File: config.mk
export PLATFORM = ihp-sg13g2
export DESIGN_NAME = bridge_dataslot_tracker
export DESIGN_NICKNAME = d
export VERILOG_FILES = /design/src/rtl/bridge_dataslot_tracker.sv
export SDC_FILE = /design/constraint.sdc
export NUM_CORES = 1
export LEC_CHECK = 0
export ABC_AREA = 1
export BUFFER_PORTS_ARGS = -buffer_cell sg13g2_buf_2
export CORE_ASPECT_RATIO = 1.5
export CORE_MARGIN = 24
export CORE_UTILIZATION = 49
export DETAILED_ROUTE_END_ITERATION = 10
export PLACE_DENSITY = 0.7
export REMOVE_ABC_BUFFERS = 1
export SYNTH_ARGS = -nofsm -noshare
export SYNTH_HDL_FRONTEND = slang
export SYNTH_SLANG_ARGS = --single-unit
export TNS_END_PERCENT = 20
File: constraint.sdc
create_clock -name clk -period 7.7 [get_ports clk]
set_input_delay 1.54 -clock clk [delete_from_list [all_inputs] [get_ports clk]]
set_output_delay 1.54 -clock clk [all_outputs]
set_load 0.02 [all_outputs]
File: src/rtl/bridge_dataslot_tracker.sv
// Tracks up to NUM_SLOTS bridge dataslots: base address, bytes written,
// announced size and load-complete flag per slot, observing the bus only.
// Ports:
//   clk, reset             bridge clock, synchronous active-high reset
//   dataslot_wr/addr       observed dataslot bus write strobe and byte address
//   req_valid/slot_id/size host_dataslot_request_write command
//   slot_base_address      captured base address per slot (32 bits each)
//   slot_base_found        base address captured, per slot
//   slot_size_zero         last request for the slot announced size 0
//   slot_loaded            byte count reached the announced size
//   slot_bytes             saturating bytes written since the slot was armed
//   active_valid/index     the slot currently ARMED or LOADING, if any
//   unknown_slot           one-cycle pulse on a request for an untracked ID
module bridge_dataslot_tracker #(
  parameter int                    NUM_SLOTS       = 4,
  parameter logic [16*NUM_SLOTS-1:0] SLOT_IDS      = {16'd3, 16'd2, 16'd1, 16'd0},
  parameter int                    BYTES_PER_WRITE = 4,
  localparam int                   IW = (NUM_SLOTS > 1) ? $clog2(NUM_SLOTS) : 1
) (
  input  logic                      clk,
  input  logic                      reset,
  input  logic                      dataslot_wr,
  input  logic [31:0]               dataslot_addr,
  input  logic                      req_valid,
  input  logic [15:0]               req_slot_id,
  input  logic [31:0]               req_expected_size,
  output logic [32*NUM_SLOTS-1:0]   slot_base_address,
  output logic [NUM_SLOTS-1:0]      slot_base_found,
  output logic [NUM_SLOTS-1:0]      slot_size_zero,
  output logic [NUM_SLOTS-1:0]      slot_loaded,
  output logic [32*NUM_SLOTS-1:0]   slot_bytes,
  output logic                      active_valid,
  output logic [IW-1:0]             active_index,
  output logic                      unknown_slot
);

  typedef enum logic [1:0] {
    S_IDLE,
    S_ARMED,
    S_LOADING,
    S_DONE
  } slot_state_t;

  slot_state_t          r_state [NUM_SLOTS];
  slot_state_t          w_state [NUM_SLOTS];
  logic [31:0]          r_base  [NUM_SLOTS];
  logic [31:0]          w_base  [NUM_SLOTS];
  logic [31:0]          r_bytes [NUM_SLOTS];
  logic [31:0]          w_bytes [NUM_SLOTS];
  logic [31:0]          r_size  [NUM_SLOTS];
  logic [31:0]          w_size  [NUM_SLOTS];
  logic [NUM_SLOTS-1:0] r_found, w_found;
  logic [NUM_SLOTS-1:0] r_zero,  w_zero;
  logic [NUM_SLOTS-1:0] r_loaded, w_loaded;
  logic                 r_act_valid, w_act_valid;
  logic [IW-1:0]        r_act_idx, w_act_idx;
  logic                 r_unknown, w_unknown;

  logic                 w_hit;
  logic [IW-1:0]        w_hit_idx;
  logic [32:0]          w_sum;
  logic [31:0]          w_bytes_inc;
  logic                 w_credit;

  // Scan from the top down so the lowest matching index wins on duplicates.
  always_comb begin
    w_hit     = 1'b0;
    w_hit_idx = '0;
    for (int i = NUM_SLOTS - 1; i >= 0; i--) begin
      if (SLOT_IDS[16*i +: 16] == req_slot_id) begin
        w_hit     = 1'b1;
        w_hit_idx = IW'(i);
      end
    end
  end

  always_comb begin
    for (int i = 0; i < NUM_SLOTS; i++) begin
      w_state[i] = r_state[i];
      w_base[i]  = r_base[i];
      w_bytes[i] = r_bytes[i];
      w_size[i]  = r_size[i];
    end
    w_found     = r_found;
    w_zero      = r_zero;
    w_loaded    = r_loaded;
    w_act_valid = r_act_valid;
    w_act_idx   = r_act_idx;
    w_unknown   = 1'b0;
    w_sum       = {1'b0, r_bytes[r_act_idx]} + 33'(BYTES_PER_WRITE);
    w_bytes_inc = w_sum[32] ? 32'hFFFF_FFFF : w_sum[31:0];
    w_credit    = 1'b0;

    // Write phase: credited to the slot active before any same-cycle request.
    if (dataslot_wr && r_act_valid) begin
      unique case (1'b1)
        (r_state[r_act_idx] == S_LOADING): begin
          w_credit = 1'b1;
        end
        (r_state[r_act_idx] == S_ARMED): begin
          if (dataslot_addr[2:0] == 3'd0) begin
            w_credit            = 1'b1;
            w_base[r_act_idx]   = dataslot_addr;
            w_found[r_act_idx]  = 1'b1;
          end
        end
        default: ;
      endcase
      if (w_credit) begin
        w_bytes[r_act_idx] = w_bytes_inc;
        w_state[r_act_idx] = S_LOADING;
        if (w_bytes_inc >= r_size[r_act_idx]) begin
          w_loaded[r_act_idx] = 1'b1;
          w_state[r_act_idx]  = S_DONE;
          w_act_valid         = 1'b0;
        end
      end
    end

    // Request phase: overrides the write result for the re-requested slot.
    if (req_valid) begin
      if (w_hit) begin
        for (int i = 0; i < NUM_SLOTS; i++) begin
          if (w_state[i] == S_ARMED || w_state[i] == S_LOADING) begin
            w_state[i]  = S_IDLE;
            w_loaded[i] = 1'b0;
          end
        end
        w_zero[w_hit_idx]  = (req_expected_size == 32'd0);
        w_found[w_hit_idx] = 1'b0;
        w_bytes[w_hit_idx] = 32'd0;
        w_size[w_hit_idx]  = req_expected_size;
        if (req_expected_size == 32'd0) begin
          w_state[w_hit_idx]  = S_DONE;
          w_loaded[w_hit_idx] = 1'b1;
          w_act_valid         = 1'b0;
        end else begin
          w_state[w_hit_idx]  = S_ARMED;
          w_loaded[w_hit_idx] = 1'b0;
          w_act_valid         = 1'b1;
          w_act_idx           = w_hit_idx;
        end
      end else begin
        w_unknown = 1'b1;
      end
    end
  end

  always_ff @(posedge clk) begin
    if (reset) begin
      for (int i = 0; i < NUM_SLOTS; i++) begin
        r_state[i] <= S_IDLE;
        r_base[i]  <= '0;
        r_bytes[i] <= '0;
        r_size[i]  <= '0;
      end
      r_found     <= '0;
      r_zero      <= '1;
      r_loaded    <= '0;
      r_act_valid <= 1'b0;
      r_act_idx   <= '0;
      r_unknown   <= 1'b0;
    end else begin
      for (int i = 0; i < NUM_SLOTS; i++) begin
        r_state[i] <= w_state[i];
        r_base[i]  <= w_base[i];
        r_bytes[i] <= w_bytes[i];
        r_size[i]  <= w_size[i];
      end
      r_found     <= w_found;
      r_zero      <= w_zero;
      r_loaded    <= w_loaded;
      r_act_valid <= w_act_valid;
      r_act_idx   <= w_act_idx;
      r_unknown   <= w_unknown;
    end
  end

  for (genvar g = 0; g < NUM_SLOTS; g++) begin : g_out
    assign slot_base_address[32*g +: 32] = r_base[g];
    assign slot_bytes[32*g +: 32]        = r_bytes[g];
  end

  assign slot_base_found = r_found;
  assign slot_size_zero  = r_zero;
  assign slot_loaded     = r_loaded;
  assign active_valid    = r_act_valid;
  assign active_index    = r_act_idx;
  assign unknown_slot    = r_unknown;

endmodule

Word-level counts from Yosys, hierarchy flattened
Memory sizes are Yosys's and may differ from the RTL's. A register that Yosys moved wholly into a read port is not among the register bits.
Index checks and enable logic that the tools add are counted.
W data, S select, Z words.

storage, ports and cells
  flip-flop bits (word level) = 16
  bits in writable memories = 392
  logic and storage cells = 194
  memories = 4

memory list
  name     depth  width  read ports  clocked after memory_dff  wr ports  RTL line  RTL
  r_base   4      32     4           0                         4         46        logic [31:0] r_base [NUM_SLOTS];
  r_bytes  4      32     5           1                         4         48        logic [31:0] r_bytes [NUM_SLOTS];
  r_size   4      32     5           1                         4         50        logic [31:0] r_size [NUM_SLOTS];
  r_state  4      2      5           1                         4         44        slot_state_t r_state [NUM_SLOTS];

operators by class
  add/sub/neg operators = 1
  order comparisons = 9
  equal/unequal tests = 13
  muxes and demuxes = 110
  bitwise gates (word level) = 36
  reductions and logical operators = 15

operators by type and width
  operator                 count
  $mux W128                9
  $mux W32                 15
  $bwmux W128              3
  $and A128 B128 Y128      1
  $demux W32 S2            2
  $not A128 Y128           1
  $mux W2                  28
  $mux W8                  6
  $mux W4                  11
  $add A32 B3 Y33 const B  1
  $eq A2 B16 Y1 const A    2
  $ge A32 B32 Y1           1
  $logic_not A32 Y1        1
  $mux W1                  30
  $or A4 B4 Y4             5
  $and A4 B4 Y4            4
  $eq A1 B16 Y1 const A    1
  $logic_not A16 Y1        1
  $or A1 B1 Y1             16
  $or A8 B8 Y8             2
  $not A4 Y4               3
  $eq A2 B1 Y1 const B     5
  $eq A2 B2 Y1 const B     5
  $demux W2 S2             2
  other kinds (15)         29

Depth between registers and ports, before layout
Gate-level depths: netlist of the first run.

  depth after elaboration = 21
  depth in mapped cells = 41
  depth with buffers taken out = 35

Least setup slack after synthesis of the first run
Ideal clock, no wire load.

  path type = reg-to-reg
  start point = register with a tool-made name
  end point = memory r_state[1][1] in the netlist's numbering
  data arrival time = 3.279 ns
  required time = 7.575 ns
  path slack = 4.296 ns
  stages on the path, launching flop included = 38
  path buffers = 9
  cell sequence = dfrbpq_1 -> buf_16 -> buf_16 -> nand2_1 -> nand3_1 -> and2_1 -> buf_2 -> nand4_1 -> nor3_2 -> nand4_1 -> buf_4 -> nor3_2 -> nand4_1 -> buf_4 -> nor3_2 -> nand4_1 -> buf_4 -> nor3_2 -> [2 not listed] -> buf_16 -> o21ai_1 -> buf_4 -> nand2b_1 -> o21ai_1 -> nor4_2 -> nand2_1 -> nand2_1 -> nand2_1 -> nand2_1 -> nand2_2 -> nand2_2 -> nand2_2 -> nand2_2 -> nand2_2 -> nand2_1 -> nand3_1 -> a21oi_2

RTL lines
  what       RTL line
  to (decl)  44

==> results.cfg, run 1 <==
[cells_and_area]
area_growth_pct = 23.5
drive_above_1_share_pct = 14.3
antenna_cells = 0
final_cell_mix = 491 x a21oi_1, 446 x o21ai_1, 412 x inv_1
nNetsFinal = 3434
fillers = 4101
fin_cells = 3353
final_common_cell = a21oi_1

[setup_path]
crit_fanout = 8
crit_end = r_state[2][1]$_SDFF_PP0_
worst_setup_path_start_kind = flip-flop
crit_required_ps = 7860
rr_worst_depth = 33
cp_slowest_cell = nand4_1
crit_arrival_ps = 5990
end_kind = flip-flop
critPathMaxStageDelay_ps = 490
crit_type = reg -> reg
timing.rr.end = r_state[2][1]$_SDFF_PP0_
rrSetupSlack_ps = 1870
worst_path_most_repeated_cell = nand2_1

[status]
outcome = complete, no violations

[job]
maxCapViolCount = 0

[sta]
fanout_violations = 0
fin_crit_ps = 5830
relSlewSlack_pct = 73.3
tightest_slew_ps = 671
hold_viol = 0
setup_tns_ps = 0
skew_ps = 14.0
fmax_mhz = 171
fin_crit_sh_pct = 75.7
finalSetupViolCount = 0
slew_violations = 0
grt_setup_unrepaired = no

[logic_synthesis]
ys_ff_latch = 410
synth_flop_cell = dfrbpq_1
syn_inst = 2523
synth.avg_cell_area_sq_um = 14.9
syn_area_sq_mm = 0.0377
post_synth_num_cell_types = 34
ys_warn_count = 1
synth_seq_area_share_pct = 53.3

[floorplanning]
die_w_um = 274
dieArea_sq_mm = 0.106
boundaryPins = 356
num_tap_cells = 0
core_area_sq_mm = 0.0761
std_cell_rows = 89
start_util_pct = 49.5
die_h_um = 388

[routing]
viasPerCell = 5.73
drc = 0
drt-pass1-iter-count = 4
routedWlPerCell_um = 27.1
detail_route.wirelength_um = 90800
via_count = 19219
wl_metal3_um = 41500
drt_iter0_markers = 1130
postRouteAntennaNets = 0
dr_wl_metal4_um = 4470
wl_metal2_um = 44800
topRoutingLayerUsed = Metal5

[global_route]
grt_pass1_vias = 19307
antenna_found_initial = 1
grt_overflow_total = 0
grt_first_pass_wirelength_um = 137000
grt_start_max_net_pins = 9
gr-usage-all-layers_pct = 11.0

[clock_network]
insertion_delay_ps = 290
cts_root_buf = buf_16
cts_hold_buf = 0
cts_buffers = 61
clock-sinks = 410
cts_buffer_depth = 3
cts_tree = done
cts_resized = 0
htreeDepth = 3
clk_pin_slew_ps = 30
cts_setup_buffers = 0

[placed_design]
place_congestion = 0.589
dp_hpwl_um = 74100
dpl.cell_count = 3287
io_buffers = 355

[pwr]
power_density_mw_per_mm2 = 105
ir_worst_vdd_mv = 4.38
leakage_nw = 2080
total_power_w = 0.00487

[worst_hold_path]
hold_path_class = reg -> reg
min_path_cells = 1
## flip-flops by register name, indices dropped and copies added, names as in the netlist, named ones only
name / count
r_size: 128
active_valid: 1
slot_loaded: 4
unknown_slot: 1
r_state: 8
active_index: 2
r_bytes: 128
slot_size_zero: 4
r_base: 128
slot_base_found: 4
## stage by stage
step / utilization [%] / area, sq um / worst slack [ps] / hold WS [ps]
floorplan: - / 38600 / 1300 / 267
global placement: 57.2 / 43500 / 2280 / 274
detailed placement: 57.2 / 43500 / 2020 / 279
CTS: 61.2 / 46500 / 1960 / 286
global route: 61.2 / 46500 / 1340 / 295
finish: 61.2 / 46500 / 1870 / 283
## layer usage
layer	vias to the layer above	global-route usage, %
Metal1	9829	-
Metal3	589	17.6
Metal4	8	0.591
Metal2	8793	26.6
Metal5	-	0
## cell usage after synthesis, drive strengths merged (12+ instances only)
master,instances,share of area (%)
a21oi,495,12
nor2,62,1.3
nor4,20,0.64
nand4,12,0.35
nand3,35,0.84
inv,416,6.1
nand2,250,5.2
nor3,16,0.48
buf,237,5.4
o21ai,446,11
a22oi,51,1.5
and3,13,0.44
nand2b,16,0.39
dfrbpq,410,53
## final cells by class
cell class,instances,area (sq um),area share (%)
clock buffer,66,2990,6.44
inverter,416,2300,4.95
multi-input combinational,1459,13200,28.4
sequential,410,20100,43.2
tie,410,2980,6.40
timing repair buffer,592,4940,10.6
## power by group
group          internal (W)  switching (W)
clock               0.00124       0.000637
sequential          0.00288   0.0000000334
combinational     0.0000253      0.0000798
## cells by family after synthesis
group	synth area share [%]
buffers and inverters	11.5
flip-flops	53.3
XOR/XNOR	0.540
other	0.0193
AND/OR/NAND/NOR	10.1
AO/OA/AOI/OAI	24.5
## critical path: cells and delay by family (launching register included)
kind            cells  cell delay (ps)
buf+inv             5             1020
flops               1              410
simple gates       25             3920
compound gates      3              350
## worst min-delay path by stage
stage                                     from                    endpoint
floorplan           r_size[0][16]$_SDFFE_PP0P_  r_size[0][16]$_SDFFE_PP0P_
global placement    r_base[3][21]$_SDFFE_PP0P_  r_base[3][21]$_SDFFE_PP0P_
detailed placement   r_size[0][4]$_SDFFE_PP0P_   r_size[0][4]$_SDFFE_PP0P_
CTS                  r_size[0][4]$_SDFFE_PP0P_   r_size[0][4]$_SDFFE_PP0P_
global route         r_base[2][1]$_SDFFE_PP0P_   r_base[2][1]$_SDFFE_PP0P_
finish               r_base[2][1]$_SDFFE_PP0P_   r_base[2][1]$_SDFFE_PP0P_
No activity file was read; power rests on OpenSTA's default activity.
==> inputs of run 2 (changes only) <==
==> constraint.sdc (replaced) <==
create_clock -name clk -period 5.45 [get_ports clk]
set_input_delay 1.09 -clock clk [delete_from_list [all_inputs] [get_ports clk]]
set_output_delay 1.09 -clock clk [all_outputs]
set_load 0.02 [all_outputs]
==> results.cfg, run 2 (same netlist as run 1, synthesis figures left out) <==
[sta]
slew_violations = 0
fin_crit_ps = 4960
setup_ws_ps = 494
setup_tns_ps = 0
tightest_slew_ps = 667
fin_crit_sh_pct = 90.9
fanout_violations = 0
timing.hold.ws_ps = 280
skew_ps = 9.16
finalSetupViolCount = 0
relSlewSlack_pct = 73.4
hold_viol = 0
fmax_mhz = 202
grt_setup_unrepaired = no

[pwr]
leakage_nw = 2080
ir_worst_vdd_mv = 3.75
power_density_mw_per_mm2 = 147

[cells_and_area]
antenna_cells = 0
utilization_pct = 61.3
drive_above_1_share_pct = 14.3
nNetsFinal = 3450
final_cell_mix = 491 x a21oi_1, 446 x o21ai_1, 412 x inv_1
final_common_cell = a21oi_1
reg_top3 = r_base (128), r_bytes (128), r_size (128)
area_growth_pct = 23.9

[setup_path]
crit_fanout = 8
rr_worst_depth = 33
crit_arrival_ps = 5110
critPathMaxStageDelay_ps = 420
worst_setup_path_start_kind = flip-flop
cp_slowest_cell = dfrbpq_1
crit_required_ps = 5600
rrSetupSlack_ps = 490
end_kind = flip-flop
timing.rr.end = r_state[2][1]$_SDFF_PP0_
crit_type = reg -> reg

[routing]
via_count = 19487
detail_route.wirelength_um = 91900
drc = 0
viasPerCell = 5.78
routedWlPerCell_um = 27.3
drt-pass1-iter-count = 5
postRouteAntennaNets = 0
drt_iter0_markers = 1182

[clock_network]
htreeDepth = 3
cts_tree = done
cts_buffer_depth = 3
insertion_delay_ps = 290
clk_pin_slew_ps = 30
cts_buffers = 61
cts_root_buf = buf_16
clock-sinks = 410

[global_route]
grt_first_pass_wirelength_um = 138000
grt_start_max_net_pins = 9
grt_overflow_total = 0
gr-usage-all-layers_pct = 11.0
antenna_found_initial = 0
grt_pass1_vias = 19177

[floorplanning]
dieArea_sq_mm = 0.106
die_w_um = 274
num_tap_cells = 0
boundaryPins = 356
core_area_sq_mm = 0.0761
start_util_pct = 49.5
die_h_um = 388
std_cell_rows = 89

[placed_design]
post-place-ws_ps = 354
io_buffers = 355
dp_hpwl_um = 75200
place_congestion = 0.584

[job]
maxCapViolCount = 0

[worst_hold_path]
holdPathEnd = r_base[3][1]$_SDFFE_PP0P_
min_path_cells = 1
hold_path_class = reg -> reg
min-delay-start = r_base[3][1]$_SDFFE_PP0P_

[status]
outcome = complete, no violations
-- run 2: cell count changes in the layout (fill, tap and decap cells not counted) --
cell	delta
buf_2	+1
buf_4	+2
buf_1	+13
-- run 2: what timing repair did --
item                       4_1_cts  5_1_grt
hold buffers                     0        0
resized for setup                0        0
setup buffers                    0        1
hold endpoints to repair         0        0
setup endpoints to repair        0        9
-- run 2: per-stage QoR --
step | cell area (sq um) | instances | power (W)
2_1_floorplan | 38600 | 2695 | 0.00423
3_3_place_gp | 43600 | 3302 | 0.00425
3_5_place_dp | 43600 | 3302 | 0.00425
4_1_cts | 46600 | 3368 | 0.00689
5_1_grt | 46700 | 3369 | 0.00702
6_report | 46700 | 3369 | 0.00687
-- run 2: worst max-delay path by stage --
stage               cells past startpoint  slack (ps)  startpoint                  endpoint
finish                                 33         490   flip-flop  r_state[2][1]$_SDFF_PP0_
global route                           32         100   flip-flop  r_state[1][1]$_SDFF_PP0_
CTS                                    32         340   flip-flop  r_state[3][1]$_SDFF_PP0_
detailed placement                     29         350   flip-flop  r_state[3][1]$_SDFF_PP0_
global placement                       31         550   flip-flop  r_state[1][1]$_SDFF_PP0_
floorplan                              28        -950   flip-flop  r_state[1][1]$_SDFF_PP0_
-- run 2: worst max-delay path: cells and delay by family (launching register included) --
| kind | cells | cell delay [ps] |
|---|---|---|
| flops | 1 | 420 |
| buf+inv | 4 | 680 |
| compound gates | 4 | 320 |
| simple gates | 25 | 3380 |
-- run 2: cell type report --
type | count | area [sq um]
tie | 410 | 2980
multi-input combinational | 1459 | 13200
fill | 4094 | 29400
sequential | 410 | 20100
inverter | 416 | 2300
timing repair buffer | 608 | 5070
clock buffer | 66 | 2990
-- run 2: power breakdown --
group	switching, W	internal (W)
combinational	0.000113	0.0000365
sequential	0.0000000515	0.00407
clock	0.000889	0.00176
-- run 2: routing by layer --
layer	wire length [um]	global-route usage (%)	share of wire, %	vias to the layer above
Metal4	5050	0.737	5.5	14
Metal3	42400	17.9	46	670
Metal5	88	0	0.096	-
Metal1	-	-	-	9876
Metal2	44400	26.3	48	8927
==> inputs of run 3 (changes only) <==
--- a/config.mk
+++ b/config.mk
@@ -5,7 +5,6 @@
 export SDC_FILE = /design/constraint.sdc
 export NUM_CORES = 1
 export LEC_CHECK = 0
-export ABC_AREA = 1
 export BUFFER_PORTS_ARGS = -buffer_cell sg13g2_buf_2
 export CORE_ASPECT_RATIO = 1.5
 export CORE_MARGIN = 24
==> results.cfg, run 3 <==
[logic_synthesis]
syn_area_sq_mm = 0.0394
synth_commonest_cells = 654 x nand2_1, 410 x dfrbpq_1, 356 x a21oi_1
synth.avg_cell_area_sq_um = 16.1
synth_top_area_share_pct = 51.0
synth_seq_area_share_pct = 51.0
synth.most_common_cell = nand2_1
ys_ff_latch = 410
post_synth_num_cell_types = 38
synth_flop_cell = dfrbpq_1
yosysTopAreaCell = dfrbpq_1
ys_warn_count = 1
synth.area.top_cells = dfrbpq_1 51%, nand2_1 12%, a21oi_1 8.2%
syn_inst = 2440

[sta]
relSlewSlack_pct = 71.9
setup_tns_ps = 0
fin_crit_sh_pct = 69.4
finalSetupViolCount = 0
fanout_violations = 0
skew_ps = 13.0
fmax_mhz = 264
tightest_slew_ps = 703
hold_viol = 0
fin_crit_ps = 3780
grt_setup_unrepaired = no
slew_violations = 0

[pwr]
p_seq_share_pct = 59.4
power.internal_w = 0.00586
power_frac_clock_pct = 38.9
switching_share_pct = 14.6
power_density_mw_per_mm2 = 144
leakage_nw = 2240
p_comb_share_pct = 1.7
p_sw_w = 0.000998
ir_worst_vdd_mv = 2.33

[worst_hold_path]
hold_path_class = reg -> reg

[cells_and_area]
nNetsFinal = 3286
drive_above_1_share_pct = 13.7
fillers = 4167
fin_cells = 3206
final_common_cell = nand2_1
utilization_pct = 59.9
final_cell_mix = 654 x nand2_1, 410 x dfrbpq_1, 410 x tiehi
reg_top3 = r_base (128), r_bytes (128), r_size (128)
area_growth_pct = 21.1

[clock_network]
insertion_delay_ps = 290
cts_root_buf = buf_16
cts_setup_buffers = 0
cts_resized = 0
cts_buffers = 61
clock-sinks = 410
cts_buffer_depth = 3
cts_hold_buf = 0
cts_tree = done
clk_pin_slew_ps = 30
htreeDepth = 3

[status]
outcome = complete, no violations

[placed_design]
io_buffers = 355
dp_hpwl_um = 85400
place_congestion = 0.607
dpl.cell_count = 3139

[setup_path]
crit_arrival_ps = 3930
cp_cell_sequence = buf_1 -> buf_1 -> buf_1 -> buf_1 -> mux4_1 -> nand4_1 -> nor4_2 -> buf_1 -> nand3_1 -> a21o_1 -> a221oi_1 -> nand4_1 -> or4_1 -> a21oi_2 -> o21ai_1 -> a21oi_1
cp_top_family = simple AND/OR/NAND/NOR gates
critPathMaxStageDelay_ps = 300
worst_setup_path_start_kind = flip-flop
crit_buf_inv = 5
crit_type = reg -> reg
crit_required_ps = 5600
cp_slowest_cell = nor4_2
crit_fanout = 8
worst_path_most_repeated_cell = buf_1
end_kind = flip-flop

[job]
maxCapViolCount = 0

[global_route]
grt_start_max_net_pins = 9
grt_first_pass_wirelength_um = 152000
gr-usage-all-layers_pct = 12.2
grt_pass1_vias = 19451
antenna_found_initial = 0
grt_overflow_total = 0

[routing]
drt_iter0_markers = 1670
postRouteAntennaNets = 0
drc = 0
via_count = 19968
drt-pass1-iter-count = 5
detail_route.wirelength_um = 105000
routedWlPerCell_um = 32.7
viasPerCell = 6.23

[floorplanning]
num_tap_cells = 0
start_util_pct = 49.5
core_area_sq_mm = 0.0796
die_w_um = 279
std_cell_rows = 91
die_h_um = 395
dieArea_sq_mm = 0.110
boundaryPins = 356
## run 3: logic make-up (layout without fill, tap and decap cells)
| logic type | Yosys count | after routing | share of synthesized area (%) |
|---|---|---|---|
| compound gates | 455 | 455 | 10.9 |
| xor+xnor | 21 | 21 | 0.774 |
| buf+inv | 319 | 675 | 6.79 |
| flops | 410 | 410 | 51.0 |
| mux | 72 | 72 | 6.61 |
| other cells | 1 | 411 | 0.0184 |
| simple gates | 1162 | 1162 | 23.8 |
## run 3: area by class of cell
cell class / instances / area [sq um] / share of cell area [%]
Timing Repair Buffer: 574 / 4820 / 10.1
Sequential cell: 410 / 20100 / 42.1
Clock buffer: 66 / 2990 / 6.28
Tie cell: 410 / 2980 / 6.24
Antenna cell: 1 / 5.44 / 0.0114
Inverter: 35 / 191 / 0.400
Multi-Input combinational cell: 1710 / 16600 / 34.8
## run 3: worst paths after layout
check / startpoint / end / slack [ps] / depth (start not counted)
hold / removal: r_base[0][1]$_SDFFE_PP0P_ / r_base[0][1]$_SDFFE_PP0P_ / 270 / 1
hold reg to reg: r_base[0][1]$_SDFFE_PP0P_ / r_base[0][1]$_SDFFE_PP0P_ / 270 / 1
setup / recovery: flip-flop / r_state[2][0]$_SDFF_PP0_ / 1670 / 16
setup reg to reg: flip-flop / r_state[2][0]$_SDFF_PP0_ / 1670 / 16
## run 3: power groups by stage
stage          sequential, W  combinational, W  clock [W]
6_report             0.00407          0.000117    0.00267
5_1_grt              0.00407          0.000131    0.00278
4_1_cts              0.00407          0.000110    0.00268
3_5_place_dp         0.00411          0.000109          0
3_3_place_gp         0.00411          0.000108          0
2_1_floorplan        0.00411         0.0000369          0
## run 3: layer usage
metal | routed length (um) | vias up | GRT usage [%]
Metal2 | 50500 | 9401 | 29.6
Metal5 | 24 | - | 0
Metal1 | - | 9667 | -
Metal4 | 7540 | 6 | 1.21
Metal3 | 46700 | 894 | 18.9
## run 3: metrics by stage
step	setup WS, ps	area (sq um)	power [W]	hold WS (ps)
2_1_floorplan	508	39900	0.00414	269
3_3_place_gp	1900	44700	0.00421	264
3_5_place_dp	1780	44700	0.00422	267
4_1_cts	1750	47700	0.00686	274
5_1_grt	1450	47700	0.00698	282
6_report	1670	47700	0.00686	271
